==> src/rtl/vc_input_buffer.sv <==
// Multi-VC router input buffer: NUM_VC independent circular FIFOs behind one
// write port and one registered read port, with credit return and sticky error flags.

module vc_input_buffer_lane #(
  parameter int DATA_WIDTH = 16,
  parameter int DEPTH      = 5,
  parameter int CNT_W      = 3
) (
  input  logic                  clk,
  input  logic                  reset,
  input  logic                  wr_en,
  input  logic                  rd_en,
  input  logic [DATA_WIDTH-1:0] wdata,
  output logic [DATA_WIDTH-1:0] head,
  output logic [CNT_W-1:0]      count
);
  localparam int PTR_W = $clog2(DEPTH);

  logic [DATA_WIDTH-1:0] mem [DEPTH];
  logic [PTR_W-1:0]      wptr, rptr;

  // Explicit wrap so DEPTH need not be a power of two.
  function automatic logic [PTR_W-1:0] ptr_inc(input logic [PTR_W-1:0] p);
    return (p == PTR_W'(DEPTH-1)) ? '0 : p + PTR_W'(1);
  endfunction

  always_ff @(posedge clk)
    if (wr_en) mem[wptr] <= wdata;

  always_ff @(posedge clk or negedge reset) begin
    if (!reset) begin
      wptr  <= '0;
      rptr  <= '0;
      count <= '0;
    end else begin
      if (wr_en) wptr <= ptr_inc(wptr);
      if (rd_en) rptr <= ptr_inc(rptr);
      case ({wr_en, rd_en})
        2'b10:   count <= count + CNT_W'(1);
        2'b01:   count <= count - CNT_W'(1);
        default: count <= count;
      endcase
    end
  end

  assign head = mem[rptr];
endmodule

module vc_input_buffer #(
  parameter  int DATA_WIDTH = 16,
  parameter  int DEPTH      = 5,
  parameter  int NUM_VC     = 2,
  localparam int VC_W       = (NUM_VC > 1) ? $clog2(NUM_VC) : 1,
  localparam int CNT_W      = $clog2(DEPTH + 1)
) (
  input  logic                    clk,
  input  logic                    reset,
  input  logic                    buf_write_i,
  input  logic [VC_W-1:0]         buf_wvc_i,
  input  logic [DATA_WIDTH-1:0]   buf_data_i,
  input  logic                    buf_read_i,
  input  logic [VC_W-1:0]         buf_rvc_i,
  output logic [DATA_WIDTH-1:0]   buf_data_o,
  output logic                    buf_valid_o,
  output logic [NUM_VC-1:0]       buf_empty_o,
  output logic [NUM_VC-1:0]       buf_full_o,
  output logic [NUM_VC*CNT_W-1:0] buf_count_o,
  output logic                    credit_valid_o,
  output logic [VC_W-1:0]         credit_vc_o,
  output logic                    overflow_o,
  output logic                    underflow_o
);
  logic [NUM_VC-1:0][DATA_WIDTH-1:0] head;
  logic [NUM_VC-1:0][CNT_W-1:0]      cnt;
  logic [NUM_VC-1:0]                 wr_en, rd_en;
  logic                              wr_vc_ok, rd_vc_ok, wr_acc, rd_acc;
  logic [1:0]                        vld_pipe;

  // Full/empty use the pre-edge count: no bypass, no write-through.
  assign wr_vc_ok = 32'(buf_wvc_i) < 32'(NUM_VC);
  assign rd_vc_ok = 32'(buf_rvc_i) < 32'(NUM_VC);
  assign wr_acc   = buf_write_i && wr_vc_ok && !buf_full_o[buf_wvc_i];
  assign rd_acc   = buf_read_i  && rd_vc_ok && !buf_empty_o[buf_rvc_i];

  for (genvar v = 0; v < NUM_VC; v++) begin : g_vc
    assign wr_en[v]       = wr_acc && (buf_wvc_i == VC_W'(v));
    assign rd_en[v]       = rd_acc && (buf_rvc_i == VC_W'(v));
    assign buf_empty_o[v] = (cnt[v] == '0);
    assign buf_full_o[v]  = (cnt[v] == CNT_W'(DEPTH));

    vc_input_buffer_lane #(
      .DATA_WIDTH (DATA_WIDTH),
      .DEPTH      (DEPTH),
      .CNT_W      (CNT_W)
    ) u_lane (
      .clk   (clk),
      .reset (reset),
      .wr_en (wr_en[v]),
      .rd_en (rd_en[v]),
      .wdata (buf_data_i),
      .head  (head[v]),
      .count (cnt[v])
    );
  end

  assign buf_count_o = cnt;
  assign vld_pipe[0] = rd_acc;

  always_ff @(posedge clk or negedge reset) begin
    if (!reset) begin
      vld_pipe[1]    <= 1'b0;
      buf_data_o     <= '0;
      credit_valid_o <= 1'b0;
      credit_vc_o    <= '0;
      overflow_o     <= 1'b0;
      underflow_o    <= 1'b0;
    end else begin
      vld_pipe[1]    <= vld_pipe[0];
      credit_valid_o <= vld_pipe[0];
      if (rd_acc) begin
        buf_data_o  <= head[buf_rvc_i];
        credit_vc_o <= buf_rvc_i;
      end
      if (buf_write_i && !wr_acc) overflow_o  <= 1'b1;
      if (buf_read_i  && !rd_acc) underflow_o <= 1'b1;
    end
  end

  assign buf_valid_o = vld_pipe[1];
endmodule

==> config.mk <==
export PLATFORM = asap7
export DESIGN_NAME = vc_input_buffer
export DESIGN_NICKNAME = d
export VERILOG_FILES = /design/src/rtl/vc_input_buffer.sv
export SDC_FILE = /design/constraint.sdc
export NUM_CORES = 1
export LEC_CHECK = 0
export BUFFER_PORTS_ARGS = -buffer_cell BUFx4_ASAP7_75t_R
export CAP_MARGIN = 0
export CORE_MARGIN = 2
export CORE_UTILIZATION = 35
export CORNER = WC
export DETAILED_ROUTE_END_ITERATION = 8
export SETUP_SLACK_MARGIN = 15.0
export SYNTH_ARGS = -nofsm -noshare
export SYNTH_HDL_FRONTEND = slang
export SYNTH_HIERARCHICAL = 1
export SYNTH_MINIMUM_KEEP_SIZE = 0
export SYNTH_SLANG_ARGS = --single-unit
==> constraint.sdc <==
# times in ps, capacitances in fF
create_clock -name clk -period 641 [get_ports clk]
set_input_delay 128.2 -clock clk [delete_from_list [all_inputs] [get_ports clk]]
set_output_delay 128.2 -clock clk [all_outputs]
set_load 2 [all_outputs]
==> impl_metrics.yaml, run 1 <==
pwr:
  worst_ir_drop_vdd_mv: 2.954
  power_per_cell_area_mw_per_mm2: 11040
  p_leak_nw: 1550
  p_total_mw: 1.586
sta:
  layout_worst_path_cycle_share_pct: 92.70
  maxSlewHeadroom_pct: 40.01
  timing.setup.tns_ps: 0
  clock_period_minus_worst_slack_ps: 594.2
  finalWorstSetupSlack_ps: 46.82
  rsz0062_at_grt: "no"
  worst_clock_skew_ps: 9.473
  timing.fmax_mhz: 1683
  max_slew_vio_count: 0
  timing_worst_slew_pin_value_ps: 192.0
  hold_viol_final: 0
  final-setup-viol-count: 0
logic_synthesis:
  async_reset_ff_share_pct: 19.19
  dominantRegCellSynth: "DFFHQNx1_ASAP7_75t_R"
  mappedNetlistArea_sq_um: 131.4
  cell_types_occupying_the_most_area_after_synthesis: "DFFHQNx1_ASAP7_75t_R (36%), AO21x1_ASAP7_75t_R (13%), DFFASRHQNx1_ASAP7_75t_R (11%)"
  synth_area_per_cell_sq_um: 0.1383
  post-synth-top-area-cell: "DFFHQNx1_ASAP7_75t_R"
  synth_seq_cells: 198
  yosys-top-cells-count: "AO21x1_ASAP7_75t_R (200), DFFHQNx1_ASAP7_75t_R (160), NOR2x1_ASAP7_75t_R (130), AND2x2_ASAP7_75t_R (86), OA21x2_ASAP7_75t_R (51)"
  yosys_warnings: 34
  library_cells_used_by_synthesis: 31
  sequential_fraction_of_the_synthesis_area_pct: 46.47
  syn_inst_count: 950
  post-synth-top-count-cell: "AO21x1_ASAP7_75t_R"
  area_share_of_the_leading_cell_type_in_the_synthesized_netlist_pct: 35.51
clock_network:
  clk_pin_slew_worst_paths_ps: 26
  ctsLongestPathBuffers: 2
  clk-insertion-delay-late_ps: 129
  root_buffer: "BUFx4_ASAP7_75t_R"
  cts_sinks: 198
  h-tree-depth: 4
  postCtsSetupRepairBufs: 0
  cts_tree: "built"
  post_cts_hold_buffer_count: 0
  cts_buffers: 17
  post_cts_resized: 0
grt:
  grt-ovfl-total: 0
  first_pass_grt_wire_length_um: 4055
  grt_start_max_net_pins: 39
  number_of_global_route_vias_before_repair: 7296
  grt_util_all_layers_pct: 5.766
place:
  dpl_cell_area_sq_um: 137.9
  dp_hpwl_um: 1816
  dp_slack_ps: 58.05
  place.port_buffers: 52
  gpl.final_weighted_congestion: 0.5384
worst_setup_path:
  cp_data_required_time_ps: 745
  crit_reg_reg_startpoint: "g_vc[0].u_lane/count[1]"
  setup.worst_path.start: "g_vc[0].u_lane/count[1]"
  startpoint_type: "flip-flop"
  crit_path_end_kind: "flip-flop"
  r2r_slack_ps: 47
  arrival_ps: 698
  critical_path_class: "reg -> reg"
  worstPathMaxFanout: 32
floorplan:
  fp.coreArea_sq_um: 369.6
  floorplan.initialDensity_pct: 35.55
  chipWidth_um: 23.38
  ios: 53
  dieArea_sq_um: 546.4
  floorplan.rows: 71
  die_y_um: 23.38
detailed_routing:
  wire_per_inst_um: 2.256
  antenna_left: 0
  wl_um: 2630
  post-route-drc-count: 0
  dr_total_vias: 8229
  detailedRoute.firstPassIterationCount: 4
  viasPerCell: 7.057
  initial_detailed_routing_violation_count: 185
status:
  result_of_the_run: "finished, final reports clean"
final_layout:
  n_antenna_cell: 0
  final_layout_size_suffix_gt1_share_pct: 30.76
  area_overhead_of_the_layout_relative_to_synthesis_pct: 9.321
  design_area_sq_um: 143.6
  nets: 1033
flow_run:
  cap_viol_max_count: 0
worst_hold_path:
  worstHoldPathType: "in -> async"
## critical path: stages, from the launching register on
cell,delay [ps]
DFFASRHQNx1_ASAP7_75t_R,114
INVx1_ASAP7_75t_R,37
INVx1_ASAP7_75t_R,18
AND3x1_ASAP7_75t_R,32
OR3x1_ASAP7_75t_R,46
INVx1_ASAP7_75t_R,62
INVx4_ASAP7_75t_R,28
OR4x2_ASAP7_75t_R,72
BUFx3_ASAP7_75t_R,70
NAND2x1_ASAP7_75t_R,36
OA21x2_ASAP7_75t_R,37
## logic make-up after synthesis
group	count (synthesis)	synth area share [%]
AO/OA/AOI/OAI	331	25.70
other	3	0.09987
buffers and inverters	117	6.658
flip-flops	198	46.47
AND/OR/NAND/NOR	289	19.61
XOR/XNOR	12	1.465
## registers in the layout (all words and copies together), names as in the netlist
signal             count
g_vc.u_lane/mem      160
underflow_o            1
g_vc.u_lane/count      6
g_vc.u_lane/rptr       6
buf_data_o            16
credit_vc_o            1
g_vc.u_lane/wptr       6
overflow_o             1
buf_valid_o            1
## through the flow
step | hold slack (ps) | util (%) | cells
after CTS | 23.78 | 38.87 | 1166
after global placement | 86.24 | 37.33 | 1134
final | 24.62 | 38.87 | 1166
after floorplan | 80.66 | - | 985
after global routing | 17.31 | 38.87 | 1166
after detailed placement | 89.01 | 37.33 | 1134
## power by group
group          internal, mW  total, mW  switching (mW)  leakage, nW
clock                 0.133      0.238           0.105          115
sequential            0.552      0.658           0.105          596
combinational         0.399      0.690           0.291          839
total                  1.08       1.59           0.500         1550
## path summary, 6_finish.rpt
check                                      endpoint  cells after the start
min in group clk                         overflow_o                      2
hold reg to reg                         credit_vc_o                      1
setup reg to reg           g_vc[0].u_lane/mem[3][7]                     10
hold / removal              g_vc[1].u_lane/count[2]                      1
setup / recovery           g_vc[0].u_lane/mem[3][7]                     10
max in group asynchronous    g_vc[0].u_lane/rptr[2]                      1
## metal layers
| metal | GRT usage [%] | wire (um) | vias to the layer above |
|---|---|---|---|
| M1 | - | - | 3296 |
| M2 | 14.49 | 1217 | 4599 |
| M3 | 10.70 | 1197 | 306 |
| M4 | 1.469 | 163 | 28 |
| M5 | 1.513 | 51 | 0 |
| M6 | 0 | 0 | 0 |
| M7 | 0 | 0 | - |
## final cells by class
cell class / instances / area [sq um]
Inverter: 52 / 2.406
Clock buffer: 25 / 5.074
Fill cell: 1811 / 225.9
Timing Repair Buffer: 72 / 7.217
Clock inverter: 7 / 0.6269
Tap cell: 142 / 4.141
Multi-Input combinational cell: 632 / 61.45
Sequential cell: 198 / 61.06
Tie cell: 38 / 1.662
## layout by cell type (no fill, tap or decap)
master / Yosys / final
AND2x2_ASAP7_75t_R: 86 / 86
AND3x1_ASAP7_75t_R: 10 / 10
AND4x1_ASAP7_75t_R: 2 / 2
AND4x2_ASAP7_75t_R: 9 / 9
AO21x1_ASAP7_75t_R: 200 / 200
AO21x2_ASAP7_75t_R: 9 / 9
AOI21x1_ASAP7_75t_R: 35 / 35
BUFx10_ASAP7_75t_R: 1 / 18
BUFx2_ASAP7_75t_R: 31 / 8
BUFx24_ASAP7_75t_R: 0 / 2
BUFx3_ASAP7_75t_R: 16 / 8
BUFx4_ASAP7_75t_R: 0 / 53
BUFx4f_ASAP7_75t_R: 4 / 3
BUFx5_ASAP7_75t_R: 0 / 1
BUFx6f_ASAP7_75t_R: 12 / 4
DFFASRHQNx1_ASAP7_75t_R: 38 / 38
DFFHQNx1_ASAP7_75t_R: 160 / 160
INVx1_ASAP7_75t_R: 47 / 47
INVx2_ASAP7_75t_R: 3 / 3
INVx3_ASAP7_75t_R: 0 / 4
INVx4_ASAP7_75t_R: 2 / 2
INVx5_ASAP7_75t_R: 0 / 1
INVx6_ASAP7_75t_R: 0 / 2
NAND2x1_ASAP7_75t_R: 41 / 41
NOR2x1_ASAP7_75t_R: 130 / 130
NOR2x2_ASAP7_75t_R: 1 / 1
NOR3x1_ASAP7_75t_R: 1 / 1
OA211x2_ASAP7_75t_R: 2 / 2
OA21x2_ASAP7_75t_R: 51 / 51
OA222x2_ASAP7_75t_R: 32 / 32
OAI21x1_ASAP7_75t_R: 2 / 2
OR2x2_ASAP7_75t_R: 2 / 2
OR3x1_ASAP7_75t_R: 5 / 5
OR4x2_ASAP7_75t_R: 2 / 2
TIEHIx1_ASAP7_75t_R: 3 / 38
XNOR2x2_ASAP7_75t_R: 12 / 12
No activity file was read; power rests on OpenSTA's default activity.
==> run 2, diff against run 1 <==
- CORE_UTILIZATION: 35 -> 61
- PLACE_DENSITY: not set -> 0.82
==> impl_metrics.yaml, run 2 (same netlist as run 1, synthesis figures left out) <==
final_layout:
  largest_register_ff_count: 160
  nets: 1036
  top_regs: "g_vc.u_lane/mem (160), buf_data_o (16)"
  commonest_non_fill_non_tap_cell_in_the_layout: "AO21x1_ASAP7_75t_R"
  top_register: "g_vc.u_lane/mem"
  area_overhead_of_the_layout_relative_to_synthesis_pct: 9.554
  multiInputGateArea_sq_um: 61.45
  mostFrequentLayoutCells: "AO21x1_ASAP7_75t_R (200), DFFHQNx1_ASAP7_75t_R (160), NOR2x1_ASAP7_75t_R (130)"
  register_area_sq_um: 61.06
  fillerInstances: 1081
  n_antenna_cell: 0
  final_layout_size_suffix_gt1_share_pct: 30.96
floorplan:
  die_y_um: 18.68
  floorplan.initialDensity_pct: 62.98
  fp.coreArea_sq_um: 208.6
  chipWidth_um: 18.68
  ios: 53
  dieArea_sq_um: 348.8
  floorplan.rows: 53
worst_setup_path:
  reg2regPathDepth: 8
  startpoint_type: "flip-flop"
  r2r_slack_ps: 69
  crit_reg_reg_startpoint: "g_vc[1].u_lane/count[1]"
  critical_path_class: "reg -> reg"
  timing.rr.end: "g_vc[1].u_lane/mem[3][5]"
  cp_data_required_time_ps: 745
  worstPathMaxFanout: 32
  crit_path_end_kind: "flip-flop"
  arrival_ps: 676
status:
  result_of_the_run: "finished, final reports clean"
grt:
  grt_util_all_layers_pct: 8.387
  grt_start_max_net_pins: 39
  first_pass_grt_wire_length_um: 3838
  number_of_global_route_vias_before_repair: 7415
  grt-ovfl-total: 0
place:
  gpl.final_weighted_congestion: 0.5626
  dp_hpwl_um: 1652
  place.port_buffers: 52
clock_network:
  post_cts_resized: 0
  cts_sinks: 198
  clk-insertion-delay-late_ps: 129
  cts_tree: "built"
  root_buffer: "BUFx4_ASAP7_75t_R"
  cts_buffers: 17
  postCtsSetupRepairBufs: 0
  post_cts_hold_buffer_count: 0
  ctsLongestPathBuffers: 2
  clk_pin_slew_worst_paths_ps: 28
  h-tree-depth: 4
sta:
  rsz0062_at_grt: "no"
  layout_worst_path_cycle_share_pct: 89.24
  hold_viol_final: 0
  clock_period_minus_worst_slack_ps: 572.0
  maxSlewHeadroom_pct: 24.23
  timing.setup.tns_ps: 0
  max_slew_vio_count: 0
  worst_clock_skew_ps: 9.418
  final-setup-viol-count: 0
  timing_worst_slew_pin_value_ps: 242.5
  timing.fmax_mhz: 1748
flow_run:
  cap_viol_max_count: 0
pwr:
  worst_ir_drop_vdd_mv: 3.851
  p_total_mw: 1.577
  p_leak_nw: 1549
  power_per_cell_area_mw_per_mm2: 10950
detailed_routing:
  initial_detailed_routing_violation_count: 252
  dr_total_vias: 8427
  post-route-drc-count: 0
  wire_per_inst_um: 2.121
  antenna_left: 0
  viasPerCell: 7.438
  wl_um: 2403
  detailedRoute.firstPassIterationCount: 6
worst_hold_path:
  worstHoldPathType: "in -> async"
run 2: critical path, cell delays in order, from the launching register on:
cell and delay [ps]:
DFFASRHQNx1_ASAP7_75t_R 114, INVx1_ASAP7_75t_R 34, INVx1_ASAP7_75t_R 22, AND3x1_ASAP7_75t_R 33, NOR3x1_ASAP7_75t_R 69, INVx4_ASAP7_75t_R 28
OR4x2_ASAP7_75t_R 148, NAND2x1_ASAP7_75t_R 45, OA21x2_ASAP7_75t_R 41
run 2: stage by stage:
stage	setup WS [ps]	std cells	utilization (%)	hold slack, ps	instance area, sq um
after floorplan	98.26	985	-	80.66	132.9
after global placement	82.75	1101	65.75	85.81	137.2
after detailed placement	79.20	1101	65.75	87.72	137.2
after CTS	72.25	1133	68.99	22.56	143.9
after global routing	42.12	1133	68.99	14.15	143.9
final	68.99	1133	68.99	18.19	143.9
run 2: where the power goes:
part / internal (mW) / total, mW / switching, mW
Clock: 0.112 / 0.229 / 0.117
Sequential: 0.552 / 0.656 / 0.104
Combinational: 0.400 / 0.691 / 0.291
run 2: worst max path at each step:
stage / from / endpoint / slack, ps / cells after the start
after floorplan: g_vc[0].u_lane/count[1] / g_vc[0].u_lane/mem[3][1] / 98 / 12
after global placement: g_vc[1].u_lane/count[1] / g_vc[1].u_lane/mem[3][13] / 83 / 8
after detailed placement: g_vc[1].u_lane/count[1] / g_vc[1].u_lane/mem[3][9] / 79 / 8
after CTS: g_vc[1].u_lane/count[1] / g_vc[1].u_lane/mem[3][5] / 72 / 8
after global routing: g_vc[1].u_lane/count[1] / g_vc[1].u_lane/mem[3][5] / 42 / 8
final: g_vc[1].u_lane/count[1] / g_vc[1].u_lane/mem[3][5] / 69 / 8
run 2: metal layers:
metal	vias up	global-route usage (%)	wire length [um]
M7	-	0	0
M4	41	2.096	199
M1	3302	-	-
M3	421	16.32	1169
M5	0	1.796	40
M2	4663	20.69	994
M6	0	0	0
run 2: layout make-up:
cell class                 count  area share [%]
clock buffer                  19           2.694
inverter                      52           1.671
clock inverter                13           2.005
timing repair buffer          75           5.216
sequential                   198           42.42
tap                          106           2.147
multi-input combinational    632           42.69
tie                           38           1.155
==> run 3, diff against run 2 <==
- CORE_UTILIZATION: 61 -> 55
- PLACE_DENSITY: 0.82 -> 0.78
- clock period: 641 -> 500 ps (I/O delays scaled with it)
==> impl_metrics.yaml, run 3 (same netlist as run 1, synthesis figures left out) <==
floorplan:
  floorplan.initialDensity_pct: 56.47
  fp.coreArea_sq_um: 232.7
  chipWidth_um: 19.46
  die_y_um: 19.46
  dieArea_sq_um: 378.5
  ios: 53
  floorplan.rows: 56
sta:
  timing.fmax_mhz: 2063
  holdWs_ps: 13.62
  maxSlewHeadroom_pct: 39.90
  timing_worst_slew_pin_value_ps: 192.3
  clock_period_minus_worst_slack_ps: 484.7
  final-setup-viol-count: 0
  rsz0062_at_grt: "yes"
  worst_clock_skew_ps: 11.01
  hold_viol_final: 0
  max_slew_vio_count: 0
  layout_worst_path_cycle_share_pct: 96.95
detailed_routing:
  antenna_left: 0
  wire_per_inst_um: 2.165
  wl_m4_um: 252
  wl_m2_um: 1032
  initial_detailed_routing_violation_count: 236
  detailedRoute.firstPassIterationCount: 4
  top_metal_layer_carrying_routed_signals: "M5"
  viasPerCell: 7.362
  dr_total_vias: 8591
  m3_length_um: 1201
  wl_um: 2526
  post-route-drc-count: 0
pwr:
  cell_internal_pwr_mw: 1.385
  p_leak_nw: 1633
  switching_share_of_power_pct: 32.46
  seq_power_share_pct: 40.7
  power_switching_uw: 666.7
  power_per_cell_area_mw_per_mm2: 13940
  clkPwrFrac_pct: 14.5
  power_frac_comb_pct: 44.7
  worst_ir_drop_vdd_mv: 4.632
worst_setup_path:
  worstPathMaxFanout: 18
  cp_data_required_time_ps: 594
  reg2regPathDepth: 9
  r2r_slack_ps: 15
  startpoint_type: "flip-flop"
  crit_path_end_kind: "flip-flop"
  arrival_ps: 579
  timing.rr.end: "g_vc[0].u_lane/rptr[2]"
  critical_path_class: "reg -> reg"
  crit_reg_reg_startpoint: "g_vc[0].u_lane/count[0]"
status:
  result_of_the_run: "finished, final reports clean"
final_layout:
  commonest_non_fill_non_tap_cell_in_the_layout: "AO21x1_ASAP7_75t_R"
  top_regs: "g_vc.u_lane/mem (160), buf_data_o (16)"
  postLayoutCoreUtil_pct: 63.31
  design_area_sq_um: 147.3
  area_overhead_of_the_layout_relative_to_synthesis_pct: 12.13
  final_layout_size_suffix_gt1_share_pct: 33.55
  nets: 1064
  largest_register_ff_count: 160
  top_register: "g_vc.u_lane/mem"
  mostFrequentLayoutCells: "AO21x1_ASAP7_75t_R (200), DFFHQNx1_ASAP7_75t_R (160), NOR2x1_ASAP7_75t_R (130)"
  n_antenna_cell: 0
grt:
  grt_start_max_net_pins: 39
  number_of_global_route_vias_before_repair: 7594
  grt_util_all_layers_pct: 7.892
  grt-ovfl-total: 0
  first_pass_grt_wire_length_um: 3951
flow_run:
  cap_viol_max_count: 0
place:
  place.port_buffers: 52
  dp_hpwl_um: 1766
  gpl.final_weighted_congestion: 0.5761
  dpl_cell_area_sq_um: 139.3
clock_network:
  root_buffer: "BUFx4_ASAP7_75t_R"
  cts_tree: "built"
  clk_pin_slew_worst_paths_ps: 31
  ctsLongestPathBuffers: 2
  cts_sinks: 198
  h-tree-depth: 4
  cts_buffers: 17
  clk-insertion-delay-late_ps: 129
worst_hold_path:
  worstHoldPathType: "in -> async"
==> run 3: changes by cell type in the layout (fill, tap and decap cells not counted), sizes merged <==
cell	previous run	this run
BUF	94	123
INV	58	57
==> run 3: repair_timing <==
action                                 4_1_cts  5_1_grt
pin swaps                                    1        1
setup endpoints to repair                   12       46
gates resized for setup                      2        9
hold buffers                                 1        0
setup buffers                                3        6
endpoints found under the hold margin       25        0
==> run 3: how the worst max path moves through the flow <==
stage          slack [ps]               startpoint                        to
2_1_floorplan         -23  g_vc[0].u_lane/count[1]  g_vc[0].u_lane/mem[3][1]
3_3_place_gp           19   g_vc[1].u_lane/rptr[1]             buf_data_o[4]
3_5_place_dp           13   g_vc[1].u_lane/rptr[1]             buf_data_o[7]
4_1_cts                 6  g_vc[0].u_lane/count[0]            buf_empty_o[0]
5_1_grt                 5  g_vc[0].u_lane/count[0]            buf_empty_o[0]
6_report               15  g_vc[0].u_lane/count[0]    g_vc[0].u_lane/rptr[2]
==> run 3: per-stage QoR <==
step	TNS [ps]	instances	power, mW	setup slack [ps]
after floorplan	-305.6	985	1.612	-23.36
after global placement	0	1125	1.742	19.18
after global routing	0	1167	2.121	4.573
final	0	1167	2.054	15.26
after CTS	0	1161	2.047	6.397
after detailed placement	0	1125	1.751	12.51
==> run 3: power groups by stage <==
stage / Sequential (mW) / Combinational, mW / Clock (mW)
after floorplan: 0.830 / 0.782 / 0
after global placement: 0.848 / 0.894 / 0
after detailed placement: 0.848 / 0.902 / 0
after CTS: 0.836 / 0.912 / 0.300
after global routing: 0.847 / 0.962 / 0.312
final: 0.836 / 0.919 / 0.299
==> run 3: critical path: stages, from the launching register on <==
cell and delay, ps:
DFFASRHQNx1_ASAP7_75t_R 103, INVx2_ASAP7_75t_R 20, BUFx3_ASAP7_75t_R 33, OR3x1_ASAP7_75t_R 36
BUFx2_ASAP7_75t_R 35, AND3x1_ASAP7_75t_R 55, BUFx3_ASAP7_75t_R 66, AND3x1_ASAP7_75t_R 46
AO21x1_ASAP7_75t_R 25, AO21x1_ASAP7_75t_R 28
==> run 3: metal layers <==
| metal | vias to the layer above | global-route usage, % |
|---|---|---|
| M4 | 30 | 2.154 |
| M5 | 0 | 1.555 |
| M3 | 450 | 15.27 |
| M1 | 3358 | - |
| M2 | 4753 | 19.45 |
| M6 | 0 | 0 |
| M7 | - | 0 |
==> run 3: area by class of cell <==
cell class / instances / area, sq um
fill: 1167 / 85.37
multi-input combinational: 632 / 61.51
sequential: 198 / 61.06
timing repair buffer: 103 / 10.42
clock buffer: 20 / 4.039
tap: 112 / 3.266
clock inverter: 12 / 2.858
inverter: 52 / 2.508
tie: 38 / 1.662
